===== src/rtl/gate_tt_sequencer_pkg.sv =====
// gts_pkg: shared FSM state type and reference truth tables for 2-input gates
package gts_pkg;
    typedef enum logic [1:0] {IDLE, SETTLE, SAMPLE, DONE} gts_state_t;
    localparam logic [3:0] NOR2_TT = 4'b0001;
    localparam logic [3:0] AND2_TT = 4'b1000;
    localparam logic [3:0] OR2_TT  = 4'b1110;
    localparam logic [3:0] XOR2_TT = 4'b0110;
endpackage


===== src/rtl/gate_tt_sequencer_settle_timer.sv =====
// gts_settle_timer: counts settle clocks, expire when count reaches SETTLE_CYCLES-1
module gts_settle_timer #(
    parameter int SETTLE_CYCLES = 2
) (
    input  logic clk,
    input  logic rst_n,
    input  logic i_clear,
    output logic o_expire
);
    localparam int W = $clog2(SETTLE_CYCLES + 1);
    logic [W-1:0] r_cnt;
    assign o_expire = r_cnt == W'(SETTLE_CYCLES - 1);
    always_ff @(posedge clk or negedge rst_n)
        if (!rst_n)
            r_cnt <= '0;
        else
            r_cnt <= i_clear ? '0 : o_expire ? r_cnt : r_cnt + W'(1);
endmodule


===== src/rtl/gate_tt_sequencer.sv =====
// gate_tt_sequencer: sweeps all GUT input vectors, captures and checks the truth table.
// Optional sticky failure flag output fail_seen when GTS_STICKY_FAIL_EN is defined.
module gate_tt_sequencer
    import gts_pkg::*;
#(
    parameter int N_INPUTS = 2,
    parameter int SETTLE_CYCLES = 2,
    parameter logic [2**N_INPUTS-1:0] EXPECTED_TT = 4'b0001
) (
    input  logic                   clk,
    input  logic                   rst_n,
    input  logic                   start,
    output logic [N_INPUTS-1:0]    gate_in,
    input  logic                   gate_y,
    output logic                   busy,
    output logic                   done,
    output logic                   pass,
`ifdef GTS_STICKY_FAIL_EN
    output logic                   fail_seen,
`endif
    output logic [2**N_INPUTS-1:0] truth_table
);
    localparam int ROWS = 2**N_INPUTS;
    gts_state_t r_state;
    logic [N_INPUTS:0] r_vec;
    logic w_expire;
    logic w_last;
    logic [ROWS-1:0] w_tt_next;
    assign w_last = r_vec == (N_INPUTS+1)'(ROWS - 1);
    assign w_tt_next = (truth_table & ~(ROWS'(1) << r_vec)) | (ROWS'(gate_y) << r_vec);
    gts_settle_timer #(.SETTLE_CYCLES(SETTLE_CYCLES)) u_timer (
        .clk     (clk),
        .rst_n   (rst_n),
        .i_clear (r_state != SETTLE),
        .o_expire(w_expire)
    );
    always_ff @(posedge clk or negedge rst_n)
        if (!rst_n) begin
            r_state     <= IDLE;
            r_vec       <= '0;
            gate_in     <= '0;
            busy        <= 1'b0;
            done        <= 1'b0;
            pass        <= 1'b0;
            truth_table <= '0;
        end else begin
            case (r_state)
                IDLE, DONE:
                    if (start) begin
                        r_state     <= SETTLE;
                        r_vec       <= '0;
                        gate_in     <= '0;
                        truth_table <= '0;
                        busy        <= 1'b1;
                        done        <= 1'b0;
                        pass        <= 1'b0;
                    end
                SETTLE:
                    if (w_expire) r_state <= SAMPLE;
                SAMPLE: begin
                    truth_table <= w_tt_next;
                    if (w_last) begin
                        r_state <= DONE;
                        busy    <= 1'b0;
                        done    <= 1'b1;
                        pass    <= w_tt_next == EXPECTED_TT;
                    end else begin
                        r_state <= SETTLE;
                        r_vec   <= r_vec + (N_INPUTS+1)'(1);
                        gate_in <= gate_in + N_INPUTS'(1);
                    end
                end
                default: r_state <= IDLE;
            endcase
        end
`ifdef GTS_STICKY_FAIL_EN
    always_ff @(posedge clk or negedge rst_n)
        if (!rst_n)
            fail_seen <= 1'b0;
        else if (r_state == SAMPLE && w_last && w_tt_next != EXPECTED_TT)
            fail_seen <= 1'b1;
`endif
endmodule

===== config.mk =====
export PLATFORM = asap7
export DESIGN_NAME = gate_tt_sequencer
export DESIGN_NICKNAME = d
export VERILOG_FILES = /design/src/rtl/gate_tt_sequencer_pkg.sv /design/src/rtl/gate_tt_sequencer_settle_timer.sv /design/src/rtl/gate_tt_sequencer.sv
export SDC_FILE = /design/constraint.sdc
export NUM_CORES = 1
export LEC_CHECK = 0
export BUFFER_PORTS_ARGS = -buffer_cell BUFx4_ASAP7_75t_R
export CORE_MARGIN = 1
export CORE_UTILIZATION = 45
export CORNER = WC
export DETAILED_ROUTE_END_ITERATION = 7
export PLACE_DENSITY = 0.66
export SLEW_MARGIN = 40
export SYNTH_ARGS = -nofsm -noshare
export SYNTH_HDL_FRONTEND = slang
export SYNTH_SLANG_ARGS = --single-unit

===== constraint.sdc =====
# times in ps, capacitances in fF
create_clock -name clk -period 460 [get_ports clk]
set_clock_uncertainty 10 [all_clocks]
set_input_delay 23 -clock clk [delete_from_list [all_inputs] [get_ports clk]]
set_output_delay 23 -clock clk [all_outputs]
set_load 1 [all_outputs]

After elaboration in Yosys (flattened, before gate mapping)
Index checks and enable logic that the tools add are counted.
{"block": "totals", "register_bits": 16, "input_bits": 4, "output_inout_bits": 9, "wordCells": 57}
{"block": "classes", "addsub": 3, "eq_ne": 12, "n_shift": 2, "mux": 22, "bitwise": 3, "reduce_logical": 7}
{"op": "2-to-1 mux 2 bit", "count": 7}
{"op": "!= test 2 bit (second input constant)", "count": 4}
{"op": "case mux 4 bit (2 select lines)", "count": 1}
{"op": "2-to-1 mux 3 bit", "count": 2}
{"op": "case mux 1 bit (2 select lines)", "count": 3}
{"op": "case mux 2 bit (3 select lines)", "count": 1}
{"op": "case mux 3 bit (2 select lines)", "count": 1}
{"op": "AND reduction 3 bit", "count": 2}
{"op": "2-to-1 mux 1 bit", "count": 5}
{"op": "adder 2 x 1 -> 2 bit (second input constant)", "count": 2}
{"op": "bitwise AND 4 bit", "count": 1}
{"op": "equality test 2 x 1 -> 1 bit (second input constant)", "count": 2}
{"op": "equality test 2 bit (second input constant)", "count": 2}
{"op": "equality test 4 x 1 -> 1 bit (second input constant)", "count": 1}
{"op": "2-to-1 mux 4 bit", "count": 1}
{"op": "!= test 2 x 1 -> 1 bit (second input constant)", "count": 2}
{"op": "NOT 4 bit", "count": 1}
{"op": "OR 4 bit", "count": 1}
{"op": "case mux 2 bit (2 select lines)", "count": 1}
{"op": "AND reduction 2 bit", "count": 2}
{"op": "<< shifter 1 x 3 -> 4 bit", "count": 1}
{"op": "<< shifter 1 x 3 -> 4 bit (first input constant)", "count": 1}
{"op": "adder 3 x 1 -> 3 bit (second input constant)", "count": 1}
{"op": "equality test 3 x 2 -> 1 bit (second input constant)", "count": 1}
{"op": "3 further kinds", "count": 3}

Depth between registers and ports, before layout
Gate-level depths: netlist of run 1.
{"block": "depth", "depth_word": 7, "mapped_depth": 8, "depth_no_buf": 5}

By module
Synthesis of run 1 repeated with hierarchy kept, for this count alone.
{"block": "unflattened", "hier_cells": 99, "hier_area_um2": 13.472}
{"module": "gate_tt_sequencer", "instances": 1, "cells_each": 91, "area_per_inst_um2": 12.262, "seq_area_each_um2": 5.307}
{"module": "gts_settle_timer", "instances": 1, "cells_each": 8, "area_per_inst_um2": 1.210, "seq_area_each_um2": 0.758}

Least setup slack after synthesis of run 1
No wires, ideal clock.
{"block": "synth_path", "path_kind": "register to register", "from": "register r_state[1]", "to": "register pass", "setup_time_ps": 33.3, "arrival_time_ps": 325.6, "required_time_ps": 416.7, "setup_slack_ps": 91.2, "path_stages_with_launch": 9, "n_path_buf": 3, "synth_period_minus_slack_ps": 368.8, "path_cell_list": "DFFASRHQNx1 BUFx12f INVx8 MAJx2 BUFx4f OAI21x1 NOR2x1 AO32x1 BUFx2"}
{"block": "synth_via", "elab_chain_len": 4, "elab_cells_between_ends": 9, "classes_between": "eq/ne (4); mux (1); reduce/logical (4)"}
{"element": "start, declared", "line": "gate_tt_sequencer.sv:24", "source": "gts_state_t r_state;"}
{"element": "start signal, assigned", "line": "gate_tt_sequencer.sv:39", "source": "r_state <= IDLE;"}
{"element": "start signal, assigned", "line": "gate_tt_sequencer.sv:50", "source": "r_state <= SETTLE;"}
{"element": "start signal, assigned", "line": "gate_tt_sequencer.sv:59", "source": "if (w_expire) r_state <= SAMPLE;"}
{"element": "equality test 2 bit or zero test 2 bit (tied branches)", "line": "gate_tt_sequencer.sv:47", "source": "case (r_state)"}
{"element": "OR reduction 2 bit", "line": "gate_tt_sequencer.sv:47"}
{"element": "!= test 2 bit (no line) or nonzero test 2 bit (tied branches)"}
{"element": "AND reduction 3 bit (no line)"}
{"element": "end signal, assigned", "line": "gate_tt_sequencer.sv:44", "source": "pass <= 1'b0;"}
{"element": "end signal, assigned", "line": "gate_tt_sequencer.sv:56", "source": "pass <= 1'b0;"}
{"element": "end signal, assigned", "line": "gate_tt_sequencer.sv:66", "source": "pass <= w_tt_next == EXPECTED_TT;"}
{"element": "end, declared", "line": "gate_tt_sequencer.sv:17", "source": "output logic pass,"}
Several ways; a longest one is shown, not always the timed one.
A chain may end at the register's enable or synchronous reset.

Final worst setup path of run 1
{"block": "layout_path", "from": "register r_state[0]", "to": "register r_vec[0]"}
{"block": "layout_via", "elab_chain_len": 4, "elab_cells_between_ends": 9, "classes_between": "eq/ne (4); mux (1); reduce/logical (4)"}
{"element": "equality test 2 bit or zero test 2 bit (tied branches)", "line": "gate_tt_sequencer.sv:47"}
{"element": "OR reduction 2 bit", "line": "gate_tt_sequencer.sv:47"}
{"element": "!= test 2 bit (no line) or nonzero test 2 bit (tied branches)"}
{"element": "AND reduction 3 bit (no line)"}
{"element": "end signal, assigned", "line": "gate_tt_sequencer.sv:69", "source": "r_vec <= r_vec + (N_INPUTS+1)'(1);"}
{"element": "end, declared", "line": "gate_tt_sequencer.sv:25", "source": "logic [N_INPUTS:0] r_vec;"}
Several ways; a longest one is shown, not always the timed one.

==> impl_metrics.toml, run 1 <==
[run_status]
status = "complete, no violations"

[floorplan]
die_h_um = 7.49
floorplan.rows = 20
design.die.area_um2 = 56.0
die_x_um = 7.49
initial_utilization_pct = 46.0
ios = 13
placeableCoreArea_um2 = 29.5

[pwr]
power.combinational.fraction_pct = 52.8
power_density_nw_per_um2 = 10500
leakagePower_nw = 170
worst_ir_drop_vdd_mv = 5.46
p_total_mw = 0.175
switching_share_pct = 38.8
cellInternalPower_mw = 0.107
sequentialPowerShare_pct = 35.3
clock_network_fraction_of_total_power_pct = 11.9
net-switching-power_mw = 0.0678

[detailed_routing]
wirelength_um = 216
total_drc_errors_in_the_routed_layout = 0
vias_per_cell = 5.47
vias = 913
avgRoutedWirePerCell_um = 1.29
antenna_violating_nets_left = 0
drt_pass1_iterations = 3
drt_iter0_drc = 25

[clock_network]
clockBufferDepth = 2
cts.root.buffer_cell = "BUFx2"
cts.htree.levels = 1
cts_buffers = 3
worstSkewPairLatency_ps = 64
cts_tree = "built"
post_cts_resized = 0
clock_transition_at_the_registers_of_the_reported_paths_ps = 45
clock_sink_count = 16

[synth]
syn-mean-instance-area_um2 = 0.140
yosysSeqAreaShare_pct = 44.8
main_combinational_cell_family_by_area_after_synthesis = "compound AO/OA/AOI/OAI gates"
synth_cell_types = 24
synth-seq-cells = 16
post_synth_fa_ha_maj_area_fraction_pct = 0.969
synth_xor_xnor_area_share_pct = 2.37
post_synth_and_or_nand_nor_area_fraction_pct = 18.5
synth.cell_area_um2 = 13.5
yosysWarnings = 1
synth_compound_gate_area_share_pct = 21.5
syn_inst = 97

[setup_path]
worst_ep_arrival_time_ps = 435
cp_max_fo = 10
rr_startpoint = "r_state[0]"
worst_setup_path_start_kind = "flop"
startpoint = "r_state[0]"
ff2ff_setup_slack_ps = 82
crit_type = "reg -> reg"
cp-end-kind = "flop"
worst_ep_required_time_ps = 516

[placement]
placedInstanceArea_um2 = 16.0
detailed_place_hpwl_um = 169
port_buffers = 12
gp_congestion = 0.474

[global_route]
grt_util_all_layers_pct = 5.10
first_pass_grt_wire_length_um = 378
grt_max_degree = 17
gr-total-overflow = 0
first_global_vias = 841

[finish]
areaGrowthSynthToFinish_pct = 22.6
layout_cell_share_with_drive_strength_beyond_1_pct = 27.6
antenna_cells = 0
fin_nets = 132
finish.instance_area_um2 = 16.6
final_common_cell = "INVx1"
final_cell_mix = "INVx1 (17), DFFASRHQNx1 (16), TIEHIx1 (16), BUFx4 (12), AO21x1 (8)"

[flow_run]
drv_cap = 0

[timing]
final.hold.worst_slack_ps = 3.90
maxSlewHeadroom_pct = 59.3
report.final.setup_viol = 0
layout_min_cycle_time_ps = 378
setup_repair_after_global_routing_missed_its_margin = "false"
final_cycle_utilization_of_the_critical_path_pct = 82.2
achievable-frequency_ghz = 2.64
timing_hold_violations_final = 0
slew_viol_final = 0
tns_ps = 0
max_slew.worst_pin.slew_ps = 130

[hold_path]
worst_hold_path_type = "in -> reg"
timing.hold.worst.start = "start"
==> synthesized netlist by cell type <==
cell type    count  area share, %
INVx1           17            5.5
DFFASRHQNx1     16             45
AO21x1           8            5.2
OR3x1            7            4.5
NOR2x1           6            3.9
AND2x2           5            3.2
OAI21x1          5            4.3
AND3x1           4            2.6
NAND2x1          4            2.6
OA21x2           4            3.0
OAI22x1          4            4.3
AO32x1           3            2.6
BUFx2            2            1.1
XNOR2x2          2            2.4
AOI211x1         1            1.3
BUFx12f          1            1.9
BUFx4f           1           0.86
BUFx6f           1            1.1
INVx8            1            1.1
MAJx2            1           0.97
OA211x2          1           0.86
OR4x2            1           0.86
OR5x1            1           0.86
TIEHIx1          1           0.32
==> through the flow <==
stage | util [%] | std cells | setup slack, ps
detailed placement | 54.3 | 160 | 84.1
global placement | 54.3 | 160 | 89.1
finish | 56.4 | 167 | 81.7
global route | 56.4 | 167 | 72.9
floorplan | - | 112 | 91.2
CTS | 56.4 | 167 | 83.5
==> layout make-up <==
type                            count  area, um2
Fill cell                         164       12.8
Sequential cell                    16       6.07
Multi-Input combinational cell     57       5.88
Timing Repair Buffer               16       1.52
Tap cell                           40       1.17
Inverter                           18      0.889
Tie cell                           16      0.700
Clock buffer                        4      0.394
==> cells by family (layout without fill, tap and decap cells) <==
group                    after synthesis  in the layout
other                                  1             16
flip-flops                            16             16
AND/OR/NAND/NOR                       28             28
XOR/XNOR                               2              2
adder cells (fa/ha/maj)                1              1
AO/OA/AOI/OAI                         26             26
buffers and inverters                 23             38
==> critical path, stage by stage (launching register included) <==
cell and delay [ps]:
DFFASRHQNx1 141, INVx1 52, OA211x2 75, OR5x1 73
OA21x2 29
==> power by group through the flow <==
stage	Combinational [mW]	Sequential (mW)	Clock [mW]
after floorplan	0.0831	0.0577	0
after global placement	0.0920	0.0625	0
after detailed placement	0.0923	0.0628	0
after CTS	0.0930	0.0619	0.0213
after global routing	0.0973	0.0632	0.0223
final	0.0922	0.0617	0.0209
==> registers in the layout, indices dropped and copies added, names as in the netlist <==
name / count
pass: 1
u_timer.r_cnt: 2
truth_table: 4
busy: 1
gate_in: 2
r_state: 2
done: 1
r_vec: 3
==> what timing repair did <==
item,in CTS,in global routing
hold endpoints to repair,17,0
setup buffers,0,0
hold buffers,3,0
==> final timing paths <==
kind | to | cells past startpoint
worst max-delay path | r_vec[0] | 4
worst min-delay path | done | 4
worst max register to register | r_vec[0] | 4
worst min register to register | done | 1
max in group asynchronous | r_state[1] | 3
min in group asynchronous | truth_table[0] | 3
==> per-layer routing <==
| layer | part of all wire (%) | up-vias | GRT usage [%] | wire length [um] |
|---|---|---|---|---|
| M5 | 2.8 | 0 | 1.78 | 6 |
| M2 | 39 | 507 | 10.8 | 85 |
| M1 | - | 365 | - | - |
| M6 | 0 | 0 | 0 | 0 |
| M4 | 4.6 | 10 | 1.38 | 10 |
| M7 | 0 | - | 0 | 0 |
| M3 | 52 | 31 | 10.8 | 113 |
Power figures use the tool's default switching activity.
==> run 2: changes to the inputs <==
ABC_AREA = 1   (was unset)
clock period = 390 ps   (was 460 ps; I/O delays follow)
==> impl_metrics.toml, run 2 <==
[run_status]
status = "complete, no violations"

[synth]
main_combinational_cell_family_by_area_after_synthesis = "simple AND/OR/NAND/NOR gates"
fraction_of_registers_with_async_set_or_reset_after_synthesis_pct = 100
post_synth_fa_ha_maj_area_fraction_pct = 0
synth_xor_xnor_area_share_pct = 0
synth_cell_types = 26
syn_inst = 97
synth-seq-cells = 16
yosysSeqAreaShare_pct = 44.6
synth_compound_gate_area_share_pct = 19.1
syn-mean-instance-area_um2 = 0.140
netlist_top_cells_area = "DFFASRHQNx1 (45%), OAI21x1 (9.4%), NAND2x1 (7.1%)"
dominantRegCellSynth = "DFFASRHQNx1"
post-synth-top-count-cell = "INVx1"
post_synth_and_or_nand_nor_area_fraction_pct = 24.5
post_synth_most_frequent_cells = "INVx1 (18), DFFASRHQNx1 (16), NAND2x1 (11), OAI21x1 (11), NOR2x1 (6)"
synth_area_leader_cell = "DFFASRHQNx1"
yosysWarnings = 1
synth.cell_area_um2 = 13.6
post-synth-top-area-fraction_pct = 44.6

[pwr]
worst_ir_drop_vdd_mv = 5.22
p_total_mw = 0.187
leakagePower_nw = 175
power_density_nw_per_um2 = 11000

[global_route]
grt_util_all_layers_pct = 5.30
busiest_layer = "M3"
m3_grt_util_pct = 10.9
grtUsagem2_pct = 10.7
first_global_vias = 881
first_pass_grt_wire_length_um = 381
grt_use_m4_pct = 1.89
grt_max_degree = 17
gr-total-overflow = 0

[detailed_routing]
m4WireLength_um = 12
vias_per_cell = 4.97
drt_iter0_drc = 13
drt-m2-wl_um = 82
avgRoutedWirePerCell_um = 1.24
vias = 859
wirelength_um = 215
total_drc_errors_in_the_routed_layout = 0
drt_pass1_iterations = 3
detailroute.wirelength.m3_um = 111
antenna_violating_nets_left = 0

[finish]
finish.instance_area_um2 = 17.1
fin_nets = 138
antenna_cells = 0
layout_cell_share_with_drive_strength_beyond_1_pct = 30.1
layout_top_registers = "truth_table: 4 flops, r_vec: 3 flops"
layout.area.seq_um2 = 6.07
finalCoreUtilization_pct = 58.0
largest_reg_by_ff_count = "truth_table"
n_fill_cell = 179
areaGrowthSynthToFinish_pct = 25.5
multi_input_comb_area_um2 = 5.93
layoutNonFillerInstCount = 173
final_cell_mix = "INVx1 (18), DFFASRHQNx1 (16), TIEHIx1 (16), BUFx4 (12)"
final_common_cell = "INVx1"
largest_reg_flops = 4

[clock_network]
cts_tree = "built"
clockBufferDepth = 2
cts.root.buffer_cell = "BUFx2"
clock_sink_count = 16
post_cts_resized = 0
cts_hold_buf = 4
cts_buffers = 3
worstSkewPairLatency_ps = 64
cts.htree.levels = 1
clock_transition_at_the_registers_of_the_reported_paths_ps = 43
post-cts-setup-buffers = 0

[placement]
gp_congestion = 0.497
placedInstanceArea_um2 = 16.4
port_buffers = 12
post-place-cells = 165
detailedPlace.worstSlack_ps = 27.5
detailed_place_hpwl_um = 177

[timing]
slew_viol_final = 0
final_cycle_utilization_of_the_critical_path_pct = 94.1
achievable-frequency_ghz = 2.72
setup_repair_after_global_routing_missed_its_margin = "false"
final.hold.worst_slack_ps = 2.10
max_slew.worst_pin.slew_ps = 107
layout_min_cycle_time_ps = 367
timing_hold_violations_final = 0
maxSlewHeadroom_pct = 66.4
tns_ps = 0
final_critical_path_setup_slack_ps = 23.0
report.final.setup_viol = 0

[floorplan]
initial_utilization_pct = 46.2
placeableCoreArea_um2 = 29.5
design.die.area_um2 = 56.2
floorplan.rows = 20
die_x_um = 7.50
ios = 13
die_h_um = 7.50

[setup_path]
reg2reg_depth = 7
cp-end-kind = "flop"
ff2ff_setup_slack_ps = 23
worst_ep_required_time_ps = 418
crit_type = "reg -> reg"
cp_max_fo = 8
worst_ep_arrival_time_ps = 395
worst_setup_path_start_kind = "flop"
worst_r2r_endpoint = "pass"
rr_startpoint = "r_state[1]"

[hold_path]
worst_hold_path_type = "in -> async"

[flow_run]
drv_cap = 0
## run 2: changes by cell type after synthesis, moves of 3 or more
cell	previous run	this run
AND2x2	5	2
OAI21x1	5	11
AO21x1	8	3
AO32x1	3	0
NAND2x1	4	11
OAI22x1	4	1
OR3x1	7	1
## run 2: worst max-delay path, cell delays in order (launching register included)
cell and delay [ps]:
DFFASRHQNx1 116, INVx1 35, NAND2x2 47, NOR2x2 42
INVx4 19, NAND2x1 18, OR2x2 40, OAI21x1 12
## run 2: layer usage
metal  vias to the layer above  part of all wire (%)
M7                           -                     0
M6                           0                     0
M5                           0                   4.2
M4                          11                   5.6
M3                          29                    52
M2                         464                    38
M1                         355                     -
## run 2: where the power goes
| group | switching, mW | internal (mW) |
|---|---|---|
| registers | 0.0107 | 0.0495 |
| logic | 0.0561 | 0.0462 |
| clock network | 0.0118 | 0.0129 |
## run 2: area by class of cell
| cell class | instances | share of cell area, % |
|---|---|---|
| Clock buffer | 4 | 2.31 |
| Multi-Input combinational cell | 56 | 34.8 |
| Tap cell | 40 | 6.83 |
| Inverter | 21 | 5.89 |
| Sequential cell | 16 | 35.5 |
| Tie cell | 16 | 4.10 |
| Timing Repair Buffer | 20 | 10.6 |
## run 2: how the worst max path moves through the flow
| stage | cells past startpoint | end | startpoint | slack (ps) |
|---|---|---|---|---|
| 2_1_floorplan | 7 | pass | r_state[1] | 43 |
| 3_3_place_gp | 7 | pass | r_state[1] | 34 |
| 3_5_place_dp | 7 | pass | r_state[1] | 28 |
| 4_1_cts | 7 | pass | r_state[1] | 25 |
| 5_1_grt | 7 | pass | r_state[1] | 9 |
| 6_report | 7 | pass | r_state[1] | 23 |
## run 2: logic make-up (layout without fill, tap and decap cells)
family,Yosys count,count (layout)
compound gates,23,23
flops,16,16
buf+inv,24,45
simple gates,33,33
other cells,1,16
==> run 3: changes to the inputs <==
GPL_TIMING_DRIVEN = 0   (was unset)
==> impl_metrics.toml, run 3 (synthesis results as in run 2) <==
[pwr]
worst_ir_drop_vdd_mv = 5.76
leakagePower_nw = 184
p_total_mw = 0.192
power_density_nw_per_um2 = 11100

[finish]
largest_reg_flops = 4
fin_nets = 137
layoutNonFillerInstCount = 172
areaGrowthSynthToFinish_pct = 27.4
final_common_cell = "INVx1"
largest_reg_by_ff_count = "truth_table"
final_cell_mix = "INVx1 (18), DFFASRHQNx1 (16), TIEHIx1 (16), BUFx4 (12)"
layout_top_registers = "truth_table: 4 flops, r_vec: 3 flops"
layout_cell_share_with_drive_strength_beyond_1_pct = 29.5
finalCoreUtilization_pct = 58.9
antenna_cells = 0

[timing]
timing_hold_violations_final = 0
final_cycle_utilization_of_the_critical_path_pct = 95.6
achievable-frequency_ghz = 2.68
maxSlewHeadroom_pct = 67.6
slew_viol_final = 0
report.final.setup_viol = 0
tns_ps = 0
layout_min_cycle_time_ps = 373
max_slew.worst_pin.slew_ps = 104
final.hold.worst_slack_ps = 1.77
setup_repair_after_global_routing_missed_its_margin = "false"

[floorplan]
die_h_um = 7.50
floorplan.rows = 20
placeableCoreArea_um2 = 29.5
initial_utilization_pct = 46.2
design.die.area_um2 = 56.2
ios = 13
die_x_um = 7.50

[setup_path]
worst_ep_arrival_time_ps = 401
worst_ep_required_time_ps = 418
cp_max_fo = 8
crit_type = "reg -> reg"
cp-end-kind = "flop"
worst_setup_path_start_kind = "flop"

[clock_network]
clock_sink_count = 16
cts.htree.levels = 1
post-cts-setup-buffers = 0
clock_transition_at_the_registers_of_the_reported_paths_ps = 44
worstSkewPairLatency_ps = 63
post_cts_resized = 0
cts.root.buffer_cell = "BUFx2"
cts_buffers = 3
cts_tree = "built"
clockBufferDepth = 2

[detailed_routing]
antenna_violating_nets_left = 0
m4WireLength_um = 13
vias_per_cell = 4.89
vias = 841
topRoutingLayerUsed = "M5"
drt-m2-wl_um = 81
avgRoutedWirePerCell_um = 1.19
wirelength_um = 204
drt_iter0_drc = 15
drt_pass1_iterations = 2
detailroute.wirelength.m3_um = 99
total_drc_errors_in_the_routed_layout = 0

[global_route]
first_global_vias = 856
gr-total-overflow = 0
grt_util_all_layers_pct = 4.88
first_pass_grt_wire_length_um = 357
grt_max_degree = 17

[flow_run]
drv_cap = 0

[run_status]
status = "complete, no violations"

[placement]
port_buffers = 12
post-place-cells = 164
detailed_place_hpwl_um = 165
gp_congestion = 0.510

[hold_path]
worst_hold_path_type = "in -> async"
==> run 3: per-stage QoR <==
stage	setup slack, ps	instance area (um2)
floorplan	42.5	14.3
global placement	23.4	16.7
detailed placement	18.5	16.7
CTS	13.7	17.3
global route	4.34	17.3
finish	17.1	17.3
==> run 3: worst paths after layout <==
kind	startpoint	endpoint	slack, ps	cells after the start
min in group clk	start	done	6	3
max reg2reg	r_state[1]	pass	17	7
min reg2reg	gate_in[1]	gate_in[1]	71	1
min	rst_n	truth_table[2]	2	3
max in group asynchronous	rst_n	u_timer.r_cnt[0]	336	3
max	r_state[1]	pass	17	7
==> run 3: critical path, cell delays in order, from the launching register on <==
cell         delay [ps]
DFFASRHQNx1         118
INVx1                36
NAND2x2              49
NOR2x2               43
INVx4                19
NAND2x1              18
OR2x2                40
OAI21x1              12
==> run 3: final cells by class <==
class                           instances  area [um2]
Buffer                                  3       0.554
Clock buffer                            4       0.394
Fill cell                             174        12.1
Inverter                               21        1.01
Multi-Input combinational cell         56        5.93
Sequential cell                        16        6.07
Tap cell                               40        1.17
Tie cell                               16       0.700
Timing Repair Buffer                   16        1.52
==> run 3: power breakdown <==
group | switching, mW | internal [mW]
logic | 0.0569 | 0.0509
registers | 0.0101 | 0.0495
clock network | 0.0118 | 0.0129
==> run 3: what timing repair did <==
action,4_1_cts,5_1_grt
setup endpoints to repair,0,0
hold buffers,4,0
hold endpoints to repair,18,0
==> run 3: per-layer routing <==
| metal | GRT usage [%] | up-vias |
|---|---|---|
| M2 | 10.4 | 450 |
| M4 | 1.74 | 11 |
| M1 | - | 353 |
| M7 | 0 | - |
| M5 | 2.52 | 0 |
| M6 | 0 | 0 |
| M3 | 9.35 | 27 |
